**config.mk**
```make
export PLATFORM = ihp-sg13g2
export DESIGN_NAME = hood_mode_scheduler
export DESIGN_NICKNAME = d
export VERILOG_FILES = /design/src/rtl/hood_mode_scheduler.sv
export SDC_FILE = /design/constraint.sdc
export NUM_CORES = 1
export LEC_CHECK = 0
export CORE_MARGIN = 25
export CORE_UTILIZATION = 65
export DETAILED_ROUTE_END_ITERATION = 6
export DONT_BUFFER_PORTS = 1
export PLACE_DENSITY = 0.88
export RECOVER_POWER = 100
export SLEW_MARGIN = 10
export SYNTH_ARGS = -nofsm -noshare
export SYNTH_HDL_FRONTEND = slang
export SYNTH_SLANG_ARGS = --single-unit
```
**constraint.sdc**
```tcl
create_clock -name clk -period 2.3 [get_ports clk]
set_clock_uncertainty 0.05 [all_clocks]
set_input_delay 0.23 -clock clk [delete_from_list [all_inputs] [get_ports clk]]
set_output_delay 0.23 -clock clk [all_outputs]
set_load 0.1 [all_outputs]
```
**src/rtl/hood_mode_scheduler.sv**
```systemverilog
// Range-hood fan mode scheduler: mode FSM with per-second timers for hurricane,
// self-clean and cooldown, driving fan level and the clean actuator.
module hood_mode_scheduler #(
  parameter int unsigned TICKS_PER_SEC = 100000000,
  parameter int unsigned HURRICANE_SEC = 60,
  parameter int unsigned CLEAN_SEC     = 180,
  parameter int unsigned COOLDOWN_SEC  = 60
) (
  input  logic       clk,
  input  logic       reset,
  input  logic       power_state,
  input  logic       menu_key,
  input  logic       level1_key,
  input  logic       level2_key,
  input  logic       level3_key,
  input  logic       clean_key,
  output logic [2:0] mode,
  output logic [1:0] fan_level,
  output logic       clean_active,
  output logic [7:0] sec_left,
  output logic       hurricane_used,
  output logic       clean_done
);

  localparam int unsigned TW = (TICKS_PER_SEC > 1) ? $clog2(TICKS_PER_SEC) : 1;
  localparam logic [TW-1:0] TICK_MAX = TW'(TICKS_PER_SEC - 1);

  typedef enum logic [2:0] {
    S_OFF       = 3'd0,
    S_STANDBY   = 3'd1,
    S_MENU      = 3'd2,
    S_L1        = 3'd3,
    S_L2        = 3'd4,
    S_HURRICANE = 3'd5,
    S_CLEAN     = 3'd6,
    S_COOLDOWN  = 3'd7
  } mode_t;

  mode_t          state, state_d;
  logic [TW-1:0]  tick_cnt, tick_d;
  logic [7:0]     sec_d;
  logic           hu_d;
  logic           done_d;
  logic [1:0]     fan_d;
  logic           clean_d;
  logic           timed;

  assign mode = state;

  always_ff @(posedge clk or negedge reset) begin
    if (!reset) begin
      state          <= S_OFF;
      tick_cnt       <= '0;
      sec_left       <= '0;
      hurricane_used <= 1'b0;
      clean_done     <= 1'b0;
      fan_level      <= '0;
      clean_active   <= 1'b0;
    end else begin
      state          <= state_d;
      tick_cnt       <= tick_d;
      sec_left       <= sec_d;
      hurricane_used <= hu_d;
      clean_done     <= done_d;
      fan_level      <= fan_d;
      clean_active   <= clean_d;
    end
  end

  always_comb begin
    state_d = state;
    tick_d  = tick_cnt;
    sec_d   = sec_left;
    hu_d    = hurricane_used;
    done_d  = 1'b0;
    timed   = (state == S_HURRICANE) || (state == S_CLEAN) || (state == S_COOLDOWN);

    if (timed) begin
      if (tick_cnt == TICK_MAX) begin
        tick_d = '0;
        if (sec_left != '0) sec_d = sec_left - 8'd1;
      end else begin
        tick_d = tick_cnt + 1'b1;
      end
    end else begin
      tick_d = '0;
      sec_d  = '0;
    end

    case (state)
      S_OFF:     state_d = S_STANDBY;
      S_STANDBY: if (menu_key) state_d = S_MENU;
      S_MENU: begin
        // A consumed hurricane falls through so lower-priority keys still act
        if (clean_key) begin
          state_d = S_CLEAN;
          sec_d   = 8'(CLEAN_SEC);
          tick_d  = '0;
        end else if (level3_key && !hurricane_used) begin
          state_d = S_HURRICANE;
          sec_d   = 8'(HURRICANE_SEC);
          tick_d  = '0;
          hu_d    = 1'b1;
        end else if (level2_key) begin
          state_d = S_L2;
        end else if (level1_key) begin
          state_d = S_L1;
        end else if (menu_key) begin
          state_d = S_STANDBY;
        end
      end
      S_L1: begin
        if (level2_key)    state_d = S_L2;
        else if (menu_key) state_d = S_STANDBY;
      end
      S_L2: begin
        if (level1_key)    state_d = S_L1;
        else if (menu_key) state_d = S_STANDBY;
      end
      S_HURRICANE: begin
        if (sec_left == '0) begin
          state_d = S_L2;
          sec_d   = '0;
          tick_d  = '0;
        end else if (menu_key) begin
          state_d = S_COOLDOWN;
          sec_d   = 8'(COOLDOWN_SEC);
          tick_d  = '0;
        end
      end
      S_COOLDOWN: begin
        if (sec_left == '0) begin
          state_d = S_STANDBY;
          sec_d   = '0;
          tick_d  = '0;
        end
      end
      S_CLEAN: begin
        if (sec_left == '0) begin
          state_d = S_STANDBY;
          sec_d   = '0;
          tick_d  = '0;
          done_d  = 1'b1;
        end
      end
      default: state_d = S_OFF;
    endcase

    if (!power_state) begin
      state_d = S_OFF;
      sec_d   = '0;
      tick_d  = '0;
      hu_d    = 1'b0;
      done_d  = 1'b0;
    end

    case (state_d)
      S_L1:                   fan_d = 2'd1;
      S_L2:                   fan_d = 2'd2;
      S_HURRICANE, S_COOLDOWN: fan_d = 2'd3;
      default:                fan_d = 2'd0;
    endcase
    clean_d = (state_d == S_CLEAN);
  end

endmodule

```
**ihp-sg13g2_excerpts/config.mk**
```make
# Some lines of ihp-sg13g2/config.mk
# The design's config.mk overrides what is set with ?=.
export DONT_USE_CELLS += \
sg13g2_lgcp_1 \
sg13g2_sighold \
sg13g2_slgcp_1 \
sg13g2_dfrbp_2
export CORE_MARGIN ?= 17.5
export PLACE_DENSITY ?= 0.65
export MIN_ROUTING_LAYER    ?= Metal2
export MAX_ROUTING_LAYER    ?= Metal5
```
**ihp-sg13g2_excerpts/tech.lef**
```lef
# Some lines of ihp-sg13g2/lef/sg13g2_tech.lef
LAYER Metal1
  TYPE ROUTING ;
  DIRECTION HORIZONTAL ;
  PITCH 0.42 ;
  WIDTH 0.16 ;
END Metal1
LAYER Metal2
  TYPE ROUTING ;
  DIRECTION VERTICAL ;
  PITCH 0.48 ;
  WIDTH 0.20 ;
END Metal2
LAYER Metal3
  TYPE ROUTING ;
  DIRECTION HORIZONTAL ;
  PITCH 0.42 ;
  WIDTH 0.20 ;
END Metal3
LAYER Metal4
  TYPE ROUTING ;
  DIRECTION VERTICAL ;
  PITCH 0.48 ;
  WIDTH 0.20 ;
END Metal4
LAYER Metal5
  TYPE ROUTING ;
  DIRECTION HORIZONTAL ;
  PITCH 0.42 ;
  WIDTH 0.20 ;
END Metal5
# Some lines of ihp-sg13g2/lef/sg13g2_stdcell.lef
SITE CoreSite
  CLASS CORE ;
  SIZE 0.48 BY 3.78 ;
END CoreSite
```
**ihp-sg13g2_excerpts/setRC.tcl**
```tcl
# Some lines of ihp-sg13g2/setRC.tcl
# kohm/um and pF/um, for estimates until the routed wires are extracted.
set_layer_rc -layer Metal2 -resistance 2.53519E-03 -capacitance 1.69121E-04
set_layer_rc -layer Metal3 -resistance 1.54329E-03 -capacitance 1.82832E-04
set_layer_rc -layer Metal4 -resistance 6.31424E-04 -capacitance 1.66454E-04
set_layer_rc -layer Metal5 -resistance 6.84051E-04 -capacitance 8.57431E-05
set_wire_rc -signal -resistance 2.07259E-03 -capacitance 1.73072E-04
set_wire_rc -clock -resistance 2.48603E-03 -capacitance 1.44812E-04
```
**ihp-sg13g2_excerpts/cells.lib**
```liberty
/* An excerpt, not the whole library; the values are those that the flow read. It holds, for a
   selection of cell families, the type with the most total area after synthesis of run 1. It also
   covers part of the worst setup path after layout of run 1. Some of that path's arcs have their
   delay table, with only the index points near the path's slews and loads. Where several tables fit
   an arc's edges, the slowest sets its delay; tables that set no delay on this path are left out.
   Other cells, attributes and tables are omitted. */
/* ihp-sg13g2/lib/sg13g2_stdcell_typ_1p20V_25C.lib */
library (sg13g2_stdcell_typ_1p20V_25C) {
  delay_model : table_lookup;
  capacitive_load_unit (1,pf);
  leakage_power_unit : "1pW";
  time_unit : "1ns";
  voltage_unit : "1V";
  input_threshold_pct_fall : 50;
  input_threshold_pct_rise : 50;
  nom_temperature : 25;
  nom_voltage : 1.2;
  output_threshold_pct_fall : 50;
  output_threshold_pct_rise : 50;
  slew_lower_threshold_pct_fall : 20;
  slew_lower_threshold_pct_rise : 20;
  slew_upper_threshold_pct_fall : 80;
  slew_upper_threshold_pct_rise : 80;
  operating_conditions (sg13g2_stdcell_typ_1p20V_25C) {
    process : 1;
    temperature : 25;
    voltage : 1.2;
  }
  lu_table_template (TIMING_DELAY_7x7ds1) {
    variable_1 : input_net_transition;
    variable_2 : total_output_net_capacitance;
  }
  cell (sg13g2_and4_1) {
    area : 14.5152;
    pin (X) {
      direction : "output";
      function : "(A*B*C*D)";
      timing () {
        related_pin : "B";
        timing_sense : positive_unate;
        timing_type : combinational;
        cell_rise (TIMING_DELAY_7x7ds1) {
          index_1 ("0.3294, 0.6408");
          index_2 ("0.001, 0.0234, 0.039");
          values ( \
            "0.217087, 0.304998, 0.350972", \
            "0.270831, 0.3647, 0.411112" \
          );
        }
      }
    }
    pin (A) {
      direction : "input";
      capacitance : 0.00236977;
      rise_capacitance : 0.0023564;
      fall_capacitance : 0.00238314;
    }
    pin (B) {
      direction : "input";
      capacitance : 0.00249579;
      rise_capacitance : 0.00253026;
      fall_capacitance : 0.00246131;
    }
    pin (C) {
      direction : "input";
      capacitance : 0.00249119;
      rise_capacitance : 0.00253497;
      fall_capacitance : 0.00244741;
    }
    pin (D) {
      direction : "input";
      capacitance : 0.00249915;
      rise_capacitance : 0.00255237;
      fall_capacitance : 0.00244592;
    }
  }
  cell (sg13g2_dfrbpq_1) {
    area : 48.9888;
    cell_leakage_power : 510.516;
    pin (Q) {
      direction : "output";
      function : "IQ";
    }
    pin (CLK) {
      direction : "input";
      capacitance : 0.00276968;
      rise_capacitance : 0.00296935;
      fall_capacitance : 0.00253673;
    }
    pin (D) {
      direction : "input";
      capacitance : 0.00141962;
      rise_capacitance : 0.00140953;
      fall_capacitance : 0.00142972;
    }
    pin (RESET_B) {
      direction : "input";
      capacitance : 0.00508666;
      rise_capacitance : 0.00509659;
      fall_capacitance : 0.00507838;
    }
    ff (IQ,IQN) {
      clear : "RESET_B'";
      clocked_on : "CLK";
      next_state : "D";
    }
  }
  cell (sg13g2_nand2_1) {
    area : 7.2576;
    cell_leakage_power : 81.2456;
    pin (Y) {
      direction : "output";
      function : "!(A*B)";
    }
    pin (A) {
      direction : "input";
      capacitance : 0.00288593;
      rise_capacitance : 0.00292764;
      fall_capacitance : 0.00284422;
    }
    pin (B) {
      direction : "input";
      capacitance : 0.00297812;
      rise_capacitance : 0.00309603;
      fall_capacitance : 0.0028602;
    }
  }
  cell (sg13g2_nand4_1) {
    area : 10.8864;
    pin (Y) {
      direction : "output";
      function : "!(A*B*C*D)";
      timing () {
        related_pin : "B";
        timing_sense : negative_unate;
        timing_type : combinational;
        cell_fall (TIMING_DELAY_7x7ds1) {
          index_1 ("0.0966, 0.174");
          index_2 ("0.001, 0.0234, 0.039");
          values ( \
            "0.0971045, 0.281225, 0.404159", \
            "0.115536, 0.311595, 0.435433" \
          );
        }
      }
    }
    pin (A) {
      direction : "input";
      capacitance : 0.00287103;
      rise_capacitance : 0.00290247;
      fall_capacitance : 0.00283958;
    }
    pin (B) {
      direction : "input";
      capacitance : 0.00301034;
      rise_capacitance : 0.00310698;
      fall_capacitance : 0.00291369;
    }
    pin (C) {
      direction : "input";
      capacitance : 0.00302907;
      rise_capacitance : 0.00313842;
      fall_capacitance : 0.00291972;
    }
    pin (D) {
      direction : "input";
      capacitance : 0.00299934;
      rise_capacitance : 0.00312127;
      fall_capacitance : 0.00287742;
    }
  }
  cell (sg13g2_nor2_1) {
    area : 7.2576;
    cell_leakage_power : 82.9235;
    pin (Y) {
      direction : "output";
      function : "!(A+B)";
    }
    pin (A) {
      direction : "input";
      capacitance : 0.00304068;
      rise_capacitance : 0.00301218;
      fall_capacitance : 0.00306918;
    }
    pin (B) {
      direction : "input";
      capacitance : 0.00291906;
      rise_capacitance : 0.00299277;
      fall_capacitance : 0.00284534;
    }
  }
  cell (sg13g2_nor3_1) {
    area : 9.072;
    pin (Y) {
      direction : "output";
      function : "!(A+B+C)";
      timing () {
        related_pin : "B";
        timing_sense : negative_unate;
        timing_type : combinational;
        cell_rise (TIMING_DELAY_7x7ds1) {
          index_1 ("0.0966, 0.174, 0.3294");
          index_2 ("0.001, 0.0234, 0.039");
          values ( \
            "0.0964829, 0.298894, 0.436026", \
            "0.112423, 0.325133, 0.462346", \
            "0.133441, 0.375226, 0.51581" \
          );
        }
      }
    }
    pin (A) {
      direction : "input";
      capacitance : 0.00301098;
      rise_capacitance : 0.00297013;
      fall_capacitance : 0.00305182;
    }
    pin (B) {
      direction : "input";
      capacitance : 0.00302226;
      rise_capacitance : 0.00301265;
      fall_capacitance : 0.00303188;
    }
    pin (C) {
      direction : "input";
      capacitance : 0.00289876;
      rise_capacitance : 0.00297618;
      fall_capacitance : 0.00282134;
    }
  }
  cell (sg13g2_o21ai_1) {
    area : 9.072;
    cell_leakage_power : 126.64;
    pin (Y) {
      direction : "output";
      function : "!((A1+A2)*B1)";
    }
    pin (A1) {
      direction : "input";
      capacitance : 0.00337155;
      rise_capacitance : 0.00346418;
      fall_capacitance : 0.00327892;
    }
    pin (A2) {
      direction : "input";
      capacitance : 0.0033406;
      rise_capacitance : 0.00352754;
      fall_capacitance : 0.00315366;
    }
    pin (B1) {
      direction : "input";
      capacitance : 0.00320963;
      rise_capacitance : 0.00329962;
      fall_capacitance : 0.00311964;
    }
  }
  cell (sg13g2_xor2_1) {
    area : 14.5152;
    cell_leakage_power : 184.817;
    pin (X) {
      direction : "output";
      function : "(A^B)";
      timing () {
        related_pin : "B";
        timing_sense : positive_unate;
        timing_type : combinational;
        when : "!A";
        cell_fall (TIMING_DELAY_7x7ds1) {
          index_1 ("0.0966, 0.174");
          index_2 ("0.001, 0.0234");
          values ( \
            "0.112178, 0.174534", \
            "0.133433, 0.197358" \
          );
        }
      }
    }
    pin (A) {
      direction : "input";
      capacitance : 0.00574527;
      rise_capacitance : 0.00581365;
      fall_capacitance : 0.00567688;
    }
    pin (B) {
      direction : "input";
      capacitance : 0.00513561;
      rise_capacitance : 0.00521677;
      fall_capacitance : 0.00505445;
    }
  }
}
```
Word-level counts from Yosys, hierarchy flattened

Cells that the tools add are included.

$add $sub $neg: 2
Mux-type cells: 39
Eq/ne operators: 16
Reduce and logical (&&, ||, !) cells: 10

Operators by type and width:

| cell                                                                | number |
|---|---|
| 27-bit two-way mux                                                  | 8 |
| 27-bit one-hot mux with 3 select lines                              | 1 |
| 8-bit two-way mux                                                   | 9 |
| 3-bit two-way mux                                                   | 11 |
| 27-bit by 1-bit adder with 27-bit output (second input constant)    | 1 |
| 27-bit == test (second input constant)                              | 1 |
| 3-bit == test (second input constant)                               | 8 |
| 8-bit one-hot mux with 3 select lines                               | 1 |
| 3-bit one-hot mux with 7 select lines                               | 1 |
| 3-bit by 2-bit == test with 1-bit output (second input constant)    | 3 |
| 8-bit logical NOT                                                   | 1 |
| 8-bit nonzero test                                                  | 1 |
| 8-bit by 1-bit subtractor with 8-bit output (second input constant) | 1 |
| 1-bit two-way mux                                                   | 7 |
| 2-bit one-hot mux with 3 select lines                               | 1 |
| 2-bit by 1-bit != test with 1-bit output (second input constant)    | 2 |
| 2-bit OR reduction                                                  | 2 |
| 3-bit by 1-bit == test with 1-bit output (second input constant)    | 1 |
| 3-bit logical NOT                                                   | 1 |
| 3-bit AND reduction                                                 | 1 |
| 1-bit logical OR                                                    | 2 |
| 2-bit != test (second input constant)                               | 1 |
| 1-bit logical AND                                                   | 1 |
| 1-bit logical NOT                                                   | 1 |

Bits in registers: 43
Input port bits: 8
Output and inout port bits: 16

Depth between registers and ports, before layout

Gate-level depths: netlist of run 1.

Depth in word-level cells: 10
Gate-level depth with buffers: 7
Gate-level depth less buffers: 6

Least setup slack after synthesis of run 1

OpenSTA, ideal clock, no wires.

Kind: reg2reg
From: register sec_left[5]
To: register clean_active
Buffers on the path: 0
Period minus slack after synthesis: 1.507 ns
Library setup time: 0.121 ns
Cell stages (with the launch flop): 7
Path slack: 0.793 ns
Arrival: 1.336 ns
Cells stage by stage: dfrbpq_1 nor4_1 a21oi_1 o21ai_1 nand3_1 nor2_1 nor2b_1

Cells in the longest elaborated chain, start to end: 5

Ends and longest elaborated chain:

| element                                   | RTL line      | RTL |
|---|---|---|
| from (decl)                               | 20            | `output logic [7:0] sec_left,` |
| from (signal assigned)                    | 54            | `sec_left <= '0;` |
| from (signal assigned)                    | 62            | `sec_left <= sec_d;` |
| 8-bit logical NOT (*)                     | 121, 132, 139 |  |
| 3-bit two-way mux (on tied branches)      | 121, 132, 139 |  |
| 3-bit one-hot mux with 7 select lines (*) | 90            | `case (state)` |
| 3-bit two-way mux (*)                     | 149           | `if (!power_state) begin` |
| 3-bit == test (*)                         | 163           | `clean_d = (state_d == S_CLEAN);` |
| net clean_d                               | 45            | `logic clean_d;` |
| to (signal assigned)                      | 66            | `clean_active <= clean_d;` |
| to (decl)                                 | 19            | `output logic clean_active,` |

The timed path passes the listed nets; every way through them passes the cells marked *.
A chain may end at the register's enable or synchronous reset.

Worst setup path in the final report of run 1

From: register tick_cnt[0]
To: register tick_cnt[23]

Cells in the longest elaborated chain, start to end: 7

Ends and longest elaborated chain:

| element                                                                    | RTL line | RTL |
|---|---|---|
| from (decl)                                                                | 40       | `logic [TW-1:0] tick_cnt, tick_d;` |
| from (signal assigned)                                                     | 61       | `tick_cnt <= tick_d;` |
| 27-bit by 1-bit adder with 27-bit output or 27-bit == test (tied branches) | 83, 79   |  |
| 27-bit two-way mux (*)                                                     | 79       | `if (tick_cnt == TICK_MAX) begin` |
| 27-bit two-way mux (*)                                                     | 78       | `if (timed) begin` |
| 27-bit two-way mux (on tied branches)                                      | 99, 125  |  |
| 27-bit two-way mux (on tied branches)                                      | 95, 121  |  |
| 27-bit one-hot mux with 3 select lines (*)                                 | 90       |  |
| 27-bit two-way mux (*)                                                     | 149      |  |
| net tick_d[23]                                                             | 40       |  |

Marked as above.

The excerpt's cells in the synthesized netlist of run 1

Instances and area:

| cell type        | number | total area (um^2) |
|---|---|---|
| dfrbpq_1         | 43     | 2106.5 |
| nor2_1           | 38     | 275.8 |
| xor2_1           | 18     | 261.3 |
| o21ai_1          | 13     | 117.9 |
| nand2_1          | 16     | 116.1 |
| nand4_1          | 8      | 87.1 |
| and4_1           | 4      | 58.1 |
| nor3_1           | 5      | 45.4 |
| other types (23) | 105    | 1054.1 |
| all cells        | 250    | 4122.3 |

Worst setup path after layout of run 1, arc by arc

With extracted wires. A load is pins plus wire; the timer also models wire resistance, so a delay can differ from the table's value at that load.

Kind: reg2reg
Clock arrival at the launching flip-flop: 0.2168 ns

Arcs:

| cell type | pins     | edges        | input wire delay (ns) | input slew (ns) | load (pF) | cell delay (ns) | arrival at the output (ns) |
|---|---|---|---|---|---|---|---|
| dfrbpq_1  | CLK -> Q | rise -> rise | 0.0000                | 0.0453          | 0.0226    | 0.2321          | 0.4489 |
| nand4_1   | B -> Y   | rise -> fall | 0.0001                | 0.0984          | 0.0130    | 0.1959          | 0.6449 |
| nor3_1    | B -> Y   | fall -> rise | 0.0001                | 0.1749          | 0.0296    | 0.3795          | 1.0245 |
| and4_1    | B -> X   | rise -> rise | 0.0002                | 0.3937          | 0.0373    | 0.3579          | 1.3826 |
| nand4_1   | D -> Y   | rise -> fall | 0.0008                | 0.1699          | 0.0056    | 0.1637          | 1.5471 |
| xor2_1    | B -> X   | fall -> fall | 0.0000                | 0.1083          | 0.0075    | 0.1335          | 1.6806 |
| nor2_2    | B -> Y   | fall -> rise | 0.0001                | 0.0747          | 0.0024    | 0.0508          | 1.7316 |

Arrival: 1.7316 ns
Data required time: 2.3439 ns
Path slack: 0.6123 ns

==> flow_metrics.py, run 1 <==
metrics = {
    "clocking": {
        "cts_setup_buffers": 0,
        "htreeDepth": 3,
        "cts_buffers": 9,
        "path_clk_slew_ns": 0.05,
        "cts_resized": 0,
        "cts_tree": "done",
        "cts_buffer_depth": 2,
        "cts_sinks": 43,
        "cts-root-buf": "buf_4",
        "holdBufCountCts": 0,
        "clk-insertion-delay-late_ns": 0.22,
    },
    "route": {
        "drc_errors": 0,
        "drt_iter0_drc": 199,
        "via_count": 1729,
        "drtPass1Iterations": 4,
        "ant_nets": 0,
        "totalWireLength_um": 6340,
        "vias_per_cell": 6.31,
        "metal3_wirelength_um": 2610,
        "wl_per_cell_um": 23.1,
        "wl_metal4_um": 318,
        "metal2Wirelength_um": 3410,
    },
    "yosys": {
        "synthXorXnorAreaFrac_pct": 9.16,
        "yosysMostFrequentCell": "dfrbpq_1",
        "synth_simple_gate_area_share_pct": 27.4,
        "synth_area_per_cell_sq_um": 16.5,
        "syn_area_sq_um": 4120,
        "yosysUniqueCellTypes": 31,
        "yosysTopAreaCellShare_pct": 51.1,
        "ys_seq_area_share_pct": 51.1,
        "synth_cells": 250,
        "synth_mux_area_share_pct": 0.880,
        "yosys-top-cells-area": "dfrbpq_1 (51%), nor2_1 (6.7%), xor2_1 (6.3%)",
        "yosys_most_used_dff": "dfrbpq_1",
        "synth_nets": 258,
        "yosysTopAreaCell": "dfrbpq_1",
        "synth_comb_area_leader": "simple AND/OR/NAND/NOR gates",
        "synth-compound-area-share_pct": 7.66,
        "ys_warn_count": 1,
        "synth_seq_cells": 43,
        "netlist_top_cells_count": "dfrbpq_1 (43), nor2_1 (38), xor2_1 (18)",
    },
    "run": {
        "maxCapViolations": 0,
    },
    "timing": {
        "timing.final.crit_share_pct": 73.4,
        "fanout_violations": 0,
        "rsz0062_at_grt": "no",
        "finalHoldViolCount": 0,
        "drv_slew": 0,
        "slew_headroom_pct": 79.8,
        "setup_tns_ns": 0,
        "fmax_ghz": 0.593,
        "tightest_slew_ns": 0.507,
        "finalSetupViolCount": 0,
        "period_needed_ns": 1.69,
    },
    "worst_setup_path": {
        "crit_arrival_ns": 1.73,
        "critPathMaxFanout": 7,
        "crit_top_cell": "nand4_1",
        "crit_chain": "nand4_1, nor3_1, and4_1, nand4_1, xor2_1, nor2_2",
        "worstRegToRegCells": 6,
        "critPathCapture": "tick_cnt[23]$_DFF_PN0_",
        "worst-path-stages": 6,
        "rrSetupSlack_ns": 0.61,
        "endpoint_kind": "flop",
        "cp.required_ns": 2.34,
        "r2r_end": "tick_cnt[23]$_DFF_PN0_",
        "slowest_delay_ns": 0.38,
        "startpoint": "tick_cnt[0]$_DFF_PN0_",
        "rr_startpoint": "tick_cnt[0]$_DFF_PN0_",
        "slowest_stage": "nor3_1",
        "cp_top_family": "simple AND/OR/NAND/NOR gates",
        "worstSetupStartpointType": "flop",
        "worst-path-buf-inv": 0,
        "path_class": "flop to flop",
    },
    "grt": {
        "antenna_found_initial": 0,
        "use_metal3_pct": 7.44,
        "busiest_layer": "Metal2",
        "grt_max_degree": 44,
        "grt_pass1_vias": 1654,
        "grtUsageTotal_pct": 5.34,
        "grt-ovfl-total": 0,
        "grt_use_metal2_pct": 14.7,
        "use_metal4_pct": 0.0531,
        "grt_pass1_wl_um": 10400,
    },
    "floorplan": {
        "floorplan.initialDensity_pct": 69.3,
        "io_pins": 24,
        "die-area_sq_um": 16800,
        "std_cell_rows": 20,
        "core_area_sq_um": 5950,
        "dieWidth_um": 130,
        "die_h_um": 130,
        "n_tap_cell": 0,
    },
    "layout": {
        "synthToLayoutAreaGrowth_pct": 4.53,
        "layout-drive-gt1-share_pct": 3.65,
        "antennaDiodeCount": 0,
        "fin_nets": 279,
        "fin_area_sq_um": 4310,
    },
    "run_status": {
        "status": "completed",
    },
    "min_path": {
        "hold_class": "input pin to flop",
    },
    "pwr": {
        "vdd_drop_max_mv": 2.65,
        "p_leak_nw": 119,
        "pwr_density_cell_nw_per_um2": 337,
    },
    "placement": {
        "hpwl_um": 4730,
        "port_buffers": 0,
        "gp_congestion": 0.479,
        "post_dp_cell_area_sq_um": 4170,
    },
}
placed cells by master, fill, tap and decap left out:
| master | n |
|---|---|
| dfrbpq_1 | 43 |
| nor2_1 | 38 |
| inv_1 | 20 |
| xor2_1 | 18 |
| buf_1 | 17 |
| nand2_1 | 16 |
| o21ai_1 | 13 |
| nand2b_1 | 12 |
| a21oi_1 | 12 |
| nand3_1 | 11 |
| buf_4 | 9 |
| nor4_1 | 8 |
| nand4_1 | 8 |
| xnor2_1 | 8 |
| and2_1 | 7 |
| nor2b_1 | 6 |
| nor3_1 | 6 |
| a21o_1 | 5 |
| and4_1 | 4 |
| or2_1 | 3 |
| mux2_1 | 2 |
| and3_1 | 2 |
| or4_1 | 2 |
| a221oi_1 | 1 |
| nor2_2 | 1 |
| or3_1 | 1 |
| a22oi_1 | 1 |
report_power, final:
group          switching (mW)  total (mW)  internal (mW)
Combinational          0.0643      0.0913         0.0270
Sequential             0.0213        1.05           1.02
Clock                   0.166       0.316          0.150
registers in the layout, indices dropped and copies added, names as in the netlist:
register	count
fan_level	2
clean_active	1
sec_left	8
mode	3
tick_cnt	27
clean_done	1
hurricane_used	1
metrics by stage:
stage / hold WS (ns) / worst slack [ns] / power, mW / util, % / instances
3_3_place_gp: 0.248 / 0.721 / 1.15 / 70.1 / 260
3_5_place_dp: 0.264 / 0.666 / 1.15 / 70.1 / 260
2_1_floorplan: 0.233 / 0.793 / 1.13 / - / 250
6_report: 0.0520 / 0.612 / 1.45 / 72.4 / 274
4_1_cts: 0.0412 / 0.677 / 1.46 / 72.7 / 274
5_1_grt: 0.0363 / 0.440 / 1.50 / 72.4 / 274
cells by family after synthesis:
logic type	after synthesis
muxes	2
DFF	43
xor gates and xnor gates	26
buffers and inverters	22
and+or+nand+nor	125
AOI/OAI and AO/OA	32
how the worst min path moves through the flow:
stage,from,to,depth (start not counted)
finish,power_state,mode[0]$_DFF_PN0_,1
global placement,tick_cnt[0]$_DFF_PN0_,tick_cnt[0]$_DFF_PN0_,1
detailed placement,tick_cnt[0]$_DFF_PN0_,tick_cnt[0]$_DFF_PN0_,1
global route,power_state,mode[0]$_DFF_PN0_,1
floorplan,tick_cnt[0]$_DFF_PN0_,tick_cnt[0]$_DFF_PN0_,1
CTS,power_state,mode[0]$_DFF_PN0_,1
routing by layer:
metal / share of wire, % / up-vias
Metal5: 0 / -
Metal1: - / 924
Metal4: 5.0 / 0
Metal2: 54 / 755
Metal3: 41 / 50
cell type report:
| cell class | instances | area (sq um) |
|---|---|---|
| Multi-Input combinational cell | 185 | 1840 |
| Timing Repair Buffer | 17 | 123 |
| Sequential cell | 43 | 2110 |
| Fill cell | 275 | 1640 |
| Clock inverter | 5 | 27.2 |
| Clock buffer | 9 | 131 |
| Inverter | 15 | 81.6 |
Power figures use the tool's default switching activity.
==> inputs of run 2 (changes only) <==
- CORE_UTILIZATION: 65 -> 56
- PLACE_DENSITY: 0.88 -> 0.8
- clock period: 2.3 -> 1.55 ns (I/O delays scaled with it)
==> run 2 against run 1 <==
Effect of this change:
- total power grew 50%
- hold slack lost 0.011 ns
- cell count grew 5.8%
- first-iteration DRC count shrank 47%
- non-clock buffer count grew 16
- critical path depth grew 1
- setup slack lost 0.48 ns
- sequential cell count is the same
- core utilization shrank 8.3 points
- design area grew 5.1%
- sequential share of layout area shrank 2.3 points
- highest routed layer unchanged
==> flow_metrics.py, run 2 (same netlist as run 1, synthesis figures left out) <==
metrics = {
    "run_status": {
        "status": "completed",
    },
    "route": {
        "via_count": 1862,
        "drtPass1Iterations": 4,
        "wl_per_cell_um": 23.7,
        "ant_nets": 0,
        "vias_per_cell": 6.42,
        "drc_errors": 0,
        "totalWireLength_um": 6860,
        "drt_iter0_drc": 106,
    },
    "clocking": {
        "cts_buffers": 9,
        "cts_tree": "done",
        "htreeDepth": 3,
        "cts_sinks": 43,
        "path_clk_slew_ns": 0.04,
        "cts_buffer_depth": 2,
        "cts-root-buf": "buf_4",
        "clk-insertion-delay-late_ns": 0.23,
    },
    "timing": {
        "fmax_ghz": 0.705,
        "tightest_slew_ns": 0.493,
        "finalHoldViolCount": 0,
        "drv_slew": 0,
        "setup_tns_ns": 0,
        "finalSetupViolCount": 0,
        "slew_headroom_pct": 80.3,
        "timing.final.crit_share_pct": 91.5,
        "fanout_violations": 0,
        "period_needed_ns": 1.42,
    },
    "floorplan": {
        "io_pins": 24,
        "std_cell_rows": 22,
        "floorplan.initialDensity_pct": 58.3,
        "die-area_sq_um": 18400,
        "die_h_um": 136,
        "dieWidth_um": 136,
        "core_area_sq_um": 7070,
        "n_tap_cell": 0,
    },
    "layout": {
        "final_cell_mix": "dfrbpq_1 (42), nor2_1 (37), buf_1 (25), inv_1 (20), xor2_1 (18)",
        "largest-register": "tick_cnt",
        "synthToLayoutAreaGrowth_pct": 9.86,
        "layout-drive-gt1-share_pct": 6.21,
        "layout.cells.most_common": "dfrbpq_1",
        "largest_reg_flops": 27,
        "fillers": 354,
        "fin_nets": 295,
        "final_util_pct": 64.1,
        "antennaDiodeCount": 0,
    },
    "grt": {
        "grtUsageTotal_pct": 5.44,
        "antenna_found_initial": 0,
        "grt-ovfl-total": 0,
        "grt_pass1_vias": 1782,
        "grt_pass1_wl_um": 11000,
        "grt_max_degree": 17,
    },
    "worst_setup_path": {
        "crit_arrival_ns": 1.48,
        "endpoint_kind": "flop",
        "rrSetupSlack_ns": 0.13,
        "rr_startpoint": "mode[1]$_DFF_PN0_",
        "slowest_delay_ns": 0.32,
        "crit_top_cell": "and2_1",
        "critPathMaxFanout": 8,
        "path_class": "flop to flop",
        "crit_chain": "buf_1, nand2b_1, nor4_1, a21oi_1, nand3_1, and2_1, and2_1",
        "r2r_end": "fan_level[0]$_DFF_PN0_",
        "slowest_stage": "nor4_1",
        "worstRegToRegCells": 7,
        "worstSetupStartpointType": "flop",
        "cp.required_ns": 1.62,
    },
    "run": {
        "maxCapViolations": 0,
    },
    "min_path": {
        "whs_endpoint": "sec_left[2]$_DFF_PN0_",
        "hold_path_startpoint": "power_state",
        "hold_class": "input pin to flop",
        "hold_depth": 2,
    },
    "pwr": {
        "p_int_mw": 1.79,
        "vdd_drop_max_mv": 6.09,
        "power_mw": 2.18,
        "swShare_pct": 17.9,
        "power_frac_clock_pct": 21.5,
        "p_sw_mw": 0.392,
        "p_leak_nw": 177,
        "pwr_density_cell_nw_per_um2": 482,
        "power_frac_comb_pct": 7.5,
        "seq_power_share_pct": 71.0,
    },
    "placement": {
        "port_buffers": 0,
        "gp_congestion": 0.481,
        "hpwl_um": 4860,
    },
}
## run 2: cell types whose count changed in the layout (fill, tap and decap cells not counted), sizes merged
| cell | previous run | this run |
|---|---|---|
| buf | 26 | 36 |
| dlygate4sd3 | 0 | 6 |
## run 2: layout make-up
| cell class | count | area (sq um) | area share, % |
|---|---|---|---|
| multi-input combinational | 185 | 1880 | 41.6 |
| inverter | 15 | 81.6 | 1.80 |
| sequential | 43 | 2110 | 46.6 |
| timing repair buffer | 33 | 298 | 6.57 |
| clock buffer | 9 | 131 | 2.88 |
| clock inverter | 5 | 27.2 | 0.601 |
## run 2: worst max-delay path: cells and delay by family, from the launching register on
family          cells  cell delay [ns]
compound gates      1             0.10
simple gates        5             0.73
flops               1             0.25
buf+inv             1             0.18
## run 2: worst max path at each step
| stage | startpoint | slack, ns | endpoint | depth (start not counted) |
|---|---|---|---|---|
| final | mode[1]$_DFF_PN0_ | 0.13 | fan_level[0]$_DFF_PN0_ | 7 |
| after global routing | tick_cnt[15]$_DFF_PN0_ | -0.01 | sec_left[3]$_DFF_PN0_ | 8 |
| after CTS | tick_cnt[14]$_DFF_PN0_ | 0.05 | sec_left[4]$_DFF_PN0_ | 8 |
| after detailed placement | tick_cnt[14]$_DFF_PN0_ | 0.08 | sec_left[4]$_DFF_PN0_ | 8 |
| after global placement | tick_cnt[14]$_DFF_PN0_ | 0.12 | sec_left[4]$_DFF_PN0_ | 8 |
| after floorplan | sec_left[5]$_DFF_PN0_ | 0.04 | clean_active$_DFF_PN0_ | 6 |
## run 2: per-layer routing
layer	up-vias	track usage [%]	wire length [um]
Metal1	957	-	-
Metal2	854	14.8	3910
Metal3	51	7.63	2740
Metal4	0	0.154	221
Metal5	-	0	0
## run 2: power by group through the flow
stage	Clock, mW	Sequential (mW)	Combinational (mW)
floorplan	0	1.61	0.0735
global placement	0	1.57	0.137
detailed placement	0	1.57	0.139
CTS	0.481	1.55	0.163
global route	0.529	1.55	0.177
finish	0.470	1.55	0.164
## run 2: per-stage QoR
stage	setup WS, ns	cell area, sq um	cells	hold slack (ns)
floorplan	0.0428	4120	250	0.190
global placement	0.121	4210	265	0.195
detailed placement	0.0792	4210	265	0.205
CTS	0.0493	4470	285	0.0305
global route	-0.0125	4530	290	0.0346
finish	0.132	4530	290	0.0414
## run 2: repair_timing
item,4_1_cts,5_1_grt
hold buffers,6,0
setup buffers,0,2
endpoints found under the setup margin,0,16
endpoints found under the hold margin,8,0
gates resized for setup,0,6
==> inputs of run 3 (changes only) <==
- CORE_UTILIZATION: 56 -> 57
- CTS_BUF_LIST: default -> sg13g2_buf_8
- PLACE_DENSITY: 0.8 -> 0.82
==> run 3 against run 2 <==
Effect of this change:
- maximum frequency fell by 1.5%
- register-to-register slack got worse by 0.02 ns
- combinational power fell by 14%
- clock-buffer cell count did not move
- first-iteration DRC count rose by 43%
- critical path depth rose by 2
- highest routed layer unchanged
==> flow_metrics.py, run 3 (same netlist as run 1, synthesis figures left out) <==
metrics = {
    "floorplan": {
        "die-area_sq_um": 18200,
        "io_pins": 24,
        "floorplan.initialDensity_pct": 58.7,
        "std_cell_rows": 22,
        "core_area_sq_um": 7030,
        "dieWidth_um": 135,
        "n_tap_cell": 0,
        "die_h_um": 135,
    },
    "layout": {
        "antennaDiodeCount": 0,
        "layout.cells.most_common": "dfrbpq_1",
        "largest_reg_flops": 27,
        "largest-register": "tick_cnt",
        "fin_area_sq_um": 4510,
        "layout-drive-gt1-share_pct": 5.96,
        "final_cell_mix": "dfrbpq_1 (43), nor2_1 (38), buf_1 (25), inv_1 (20), xor2_1 (18)",
        "fillers": 353,
        "synthToLayoutAreaGrowth_pct": 9.46,
        "fin_nets": 290,
    },
    "pwr": {
        "swShare_pct": 17.0,
        "power_frac_clock_pct": 29.7,
        "seq_power_share_pct": 64.5,
        "p_sw_mw": 0.409,
        "p_int_mw": 2.00,
        "vdd_drop_max_mv": 4.80,
        "p_leak_nw": 180,
        "power_frac_comb_pct": 5.8,
        "pwr_density_cell_nw_per_um2": 535,
    },
    "grt": {
        "grt_pass1_vias": 1730,
        "antenna_found_initial": 0,
        "grtUsageTotal_pct": 5.12,
        "grt_max_degree": 44,
        "grt-ovfl-total": 0,
        "grt_pass1_wl_um": 10500,
    },
    "clocking": {
        "holdBufCountCts": 0,
        "cts_buffer_depth": 2,
        "cts_buffers": 9,
        "clk-insertion-delay-late_ns": 0.17,
        "cts_sinks": 43,
        "path_clk_slew_ns": 0.03,
        "cts_tree": "done",
        "cts-root-buf": "buf_8",
        "htreeDepth": 3,
    },
    "placement": {
        "gp_congestion": 0.483,
        "port_buffers": 0,
        "hpwl_um": 4730,
        "post_dp_cell_area_sq_um": 4230,
    },
    "timing": {
        "holdWs_ns": 0.0314,
        "tightest_slew_ns": 0.492,
        "timing.final.crit_share_pct": 92.9,
        "finalSetupViolCount": 0,
        "finalHoldViolCount": 0,
        "slew_headroom_pct": 80.4,
        "fanout_violations": 0,
        "fmax_ghz": 0.695,
        "drv_slew": 0,
        "period_needed_ns": 1.44,
    },
    "worst_setup_path": {
        "cp.required_ns": 1.54,
        "worstSetupStartpointType": "flop",
        "path_class": "flop to flop",
        "crit_arrival_ns": 1.43,
        "critPathMaxFanout": 7,
        "rr_startpoint": "tick_cnt[1]$_DFF_PN0_",
        "endpoint_kind": "flop",
        "startpoint": "tick_cnt[1]$_DFF_PN0_",
    },
    "min_path": {
        "hold_class": "input pin to flop",
        "hold_path_startpoint": "power_state",
    },
    "route": {
        "vias_per_cell": 6.22,
        "drt_iter0_drc": 152,
        "via_count": 1774,
        "drc_errors": 0,
        "ant_nets": 0,
        "totalWireLength_um": 6620,
        "drtPass1Iterations": 4,
        "wl_per_cell_um": 23.2,
    },
    "run": {
        "maxCapViolations": 0,
    },
    "run_status": {
        "status": "completed",
    },
}
-- run 3: cell count changes in the layout (fill, tap and decap cells not counted), sizes merged --
cell and change:
buf +1, dlygate4sd3 -6
-- run 3: worst paths after layout --
| kind | cells past startpoint | endpoint | slack (ns) |
|---|---|---|---|
| worst min-delay path | 2 | hurricane_used$_DFFE_PN0P_ | 0.03 |
| worst max register to register | 9 | sec_left[3]$_DFF_PN0_ | 0.11 |
| worst max-delay path | 9 | sec_left[3]$_DFF_PN0_ | 0.11 |
| worst min register to register | 2 | tick_cnt[24]$_DFF_PN0_ | 0.27 |
| min in group asynchronous | 0 | mode[0]$_DFF_PN0_ | 0.04 |
| max in group asynchronous | 0 | tick_cnt[14]$_DFF_PN0_ | 1.39 |
-- run 3: layout make-up --
cell class | instances | area [sq um] | area share (%)
inverters | 15 | 81.6 | 1.81
multi-input cells | 185 | 1880 | 41.6
repair buffers | 28 | 209 | 4.62
flip-flops and latches | 43 | 2110 | 46.7
clock buffers | 9 | 212 | 4.70
clock inverters | 5 | 27.2 | 0.603
-- run 3: worst max-delay path: stages, from the launching register on --
cell and delay [ns]:
dfrbpq_1 0.21, nand4_1 0.12, buf_2 0.12, nor2_1 0.11, nand4_1 0.12, buf_1 0.14, buf_2 0.13, nor4_1 0.15
nor3_1 0.07, a21oi_1 0.09
-- run 3: metal layers --
layer	GRT usage, %	vias up	wire length [um]
Metal3	7.36	43	2670
Metal2	13.9	787	3720
Metal1	-	944	-
Metal4	0	0	223
Metal5	0	-	0
-- run 3: through the flow --
stage,power [mW],utilization (%),TNS (ns),setup slack [ns],std cells
after CTS,2.43,63.6,0,0.0283,282
final,2.41,64.2,0,0.111,285
after global placement,1.71,60.2,0,0.0921,268
after global routing,2.49,64.2,-0.0325,-0.0119,285
after detailed placement,1.71,60.2,0,0.0392,268
after floorplan,1.68,-,0,0.0428,250
-- run 3: repair_timing --
action                                  in CTS  in global routing
endpoints found under the hold margin        0                  0
endpoints found under the setup margin       0                 12
setup buffers                                0                  3
resized for setup                            0                  3
-- run 3: power groups by stage --
stage               Combinational [mW]  Clock, mW  Sequential, mW
finish                           0.141      0.716            1.56
global route                     0.153      0.776            1.56
CTS                              0.140      0.735            1.56
detailed placement               0.140          0            1.57
global placement                 0.139          0            1.57
floorplan                       0.0735          0            1.61
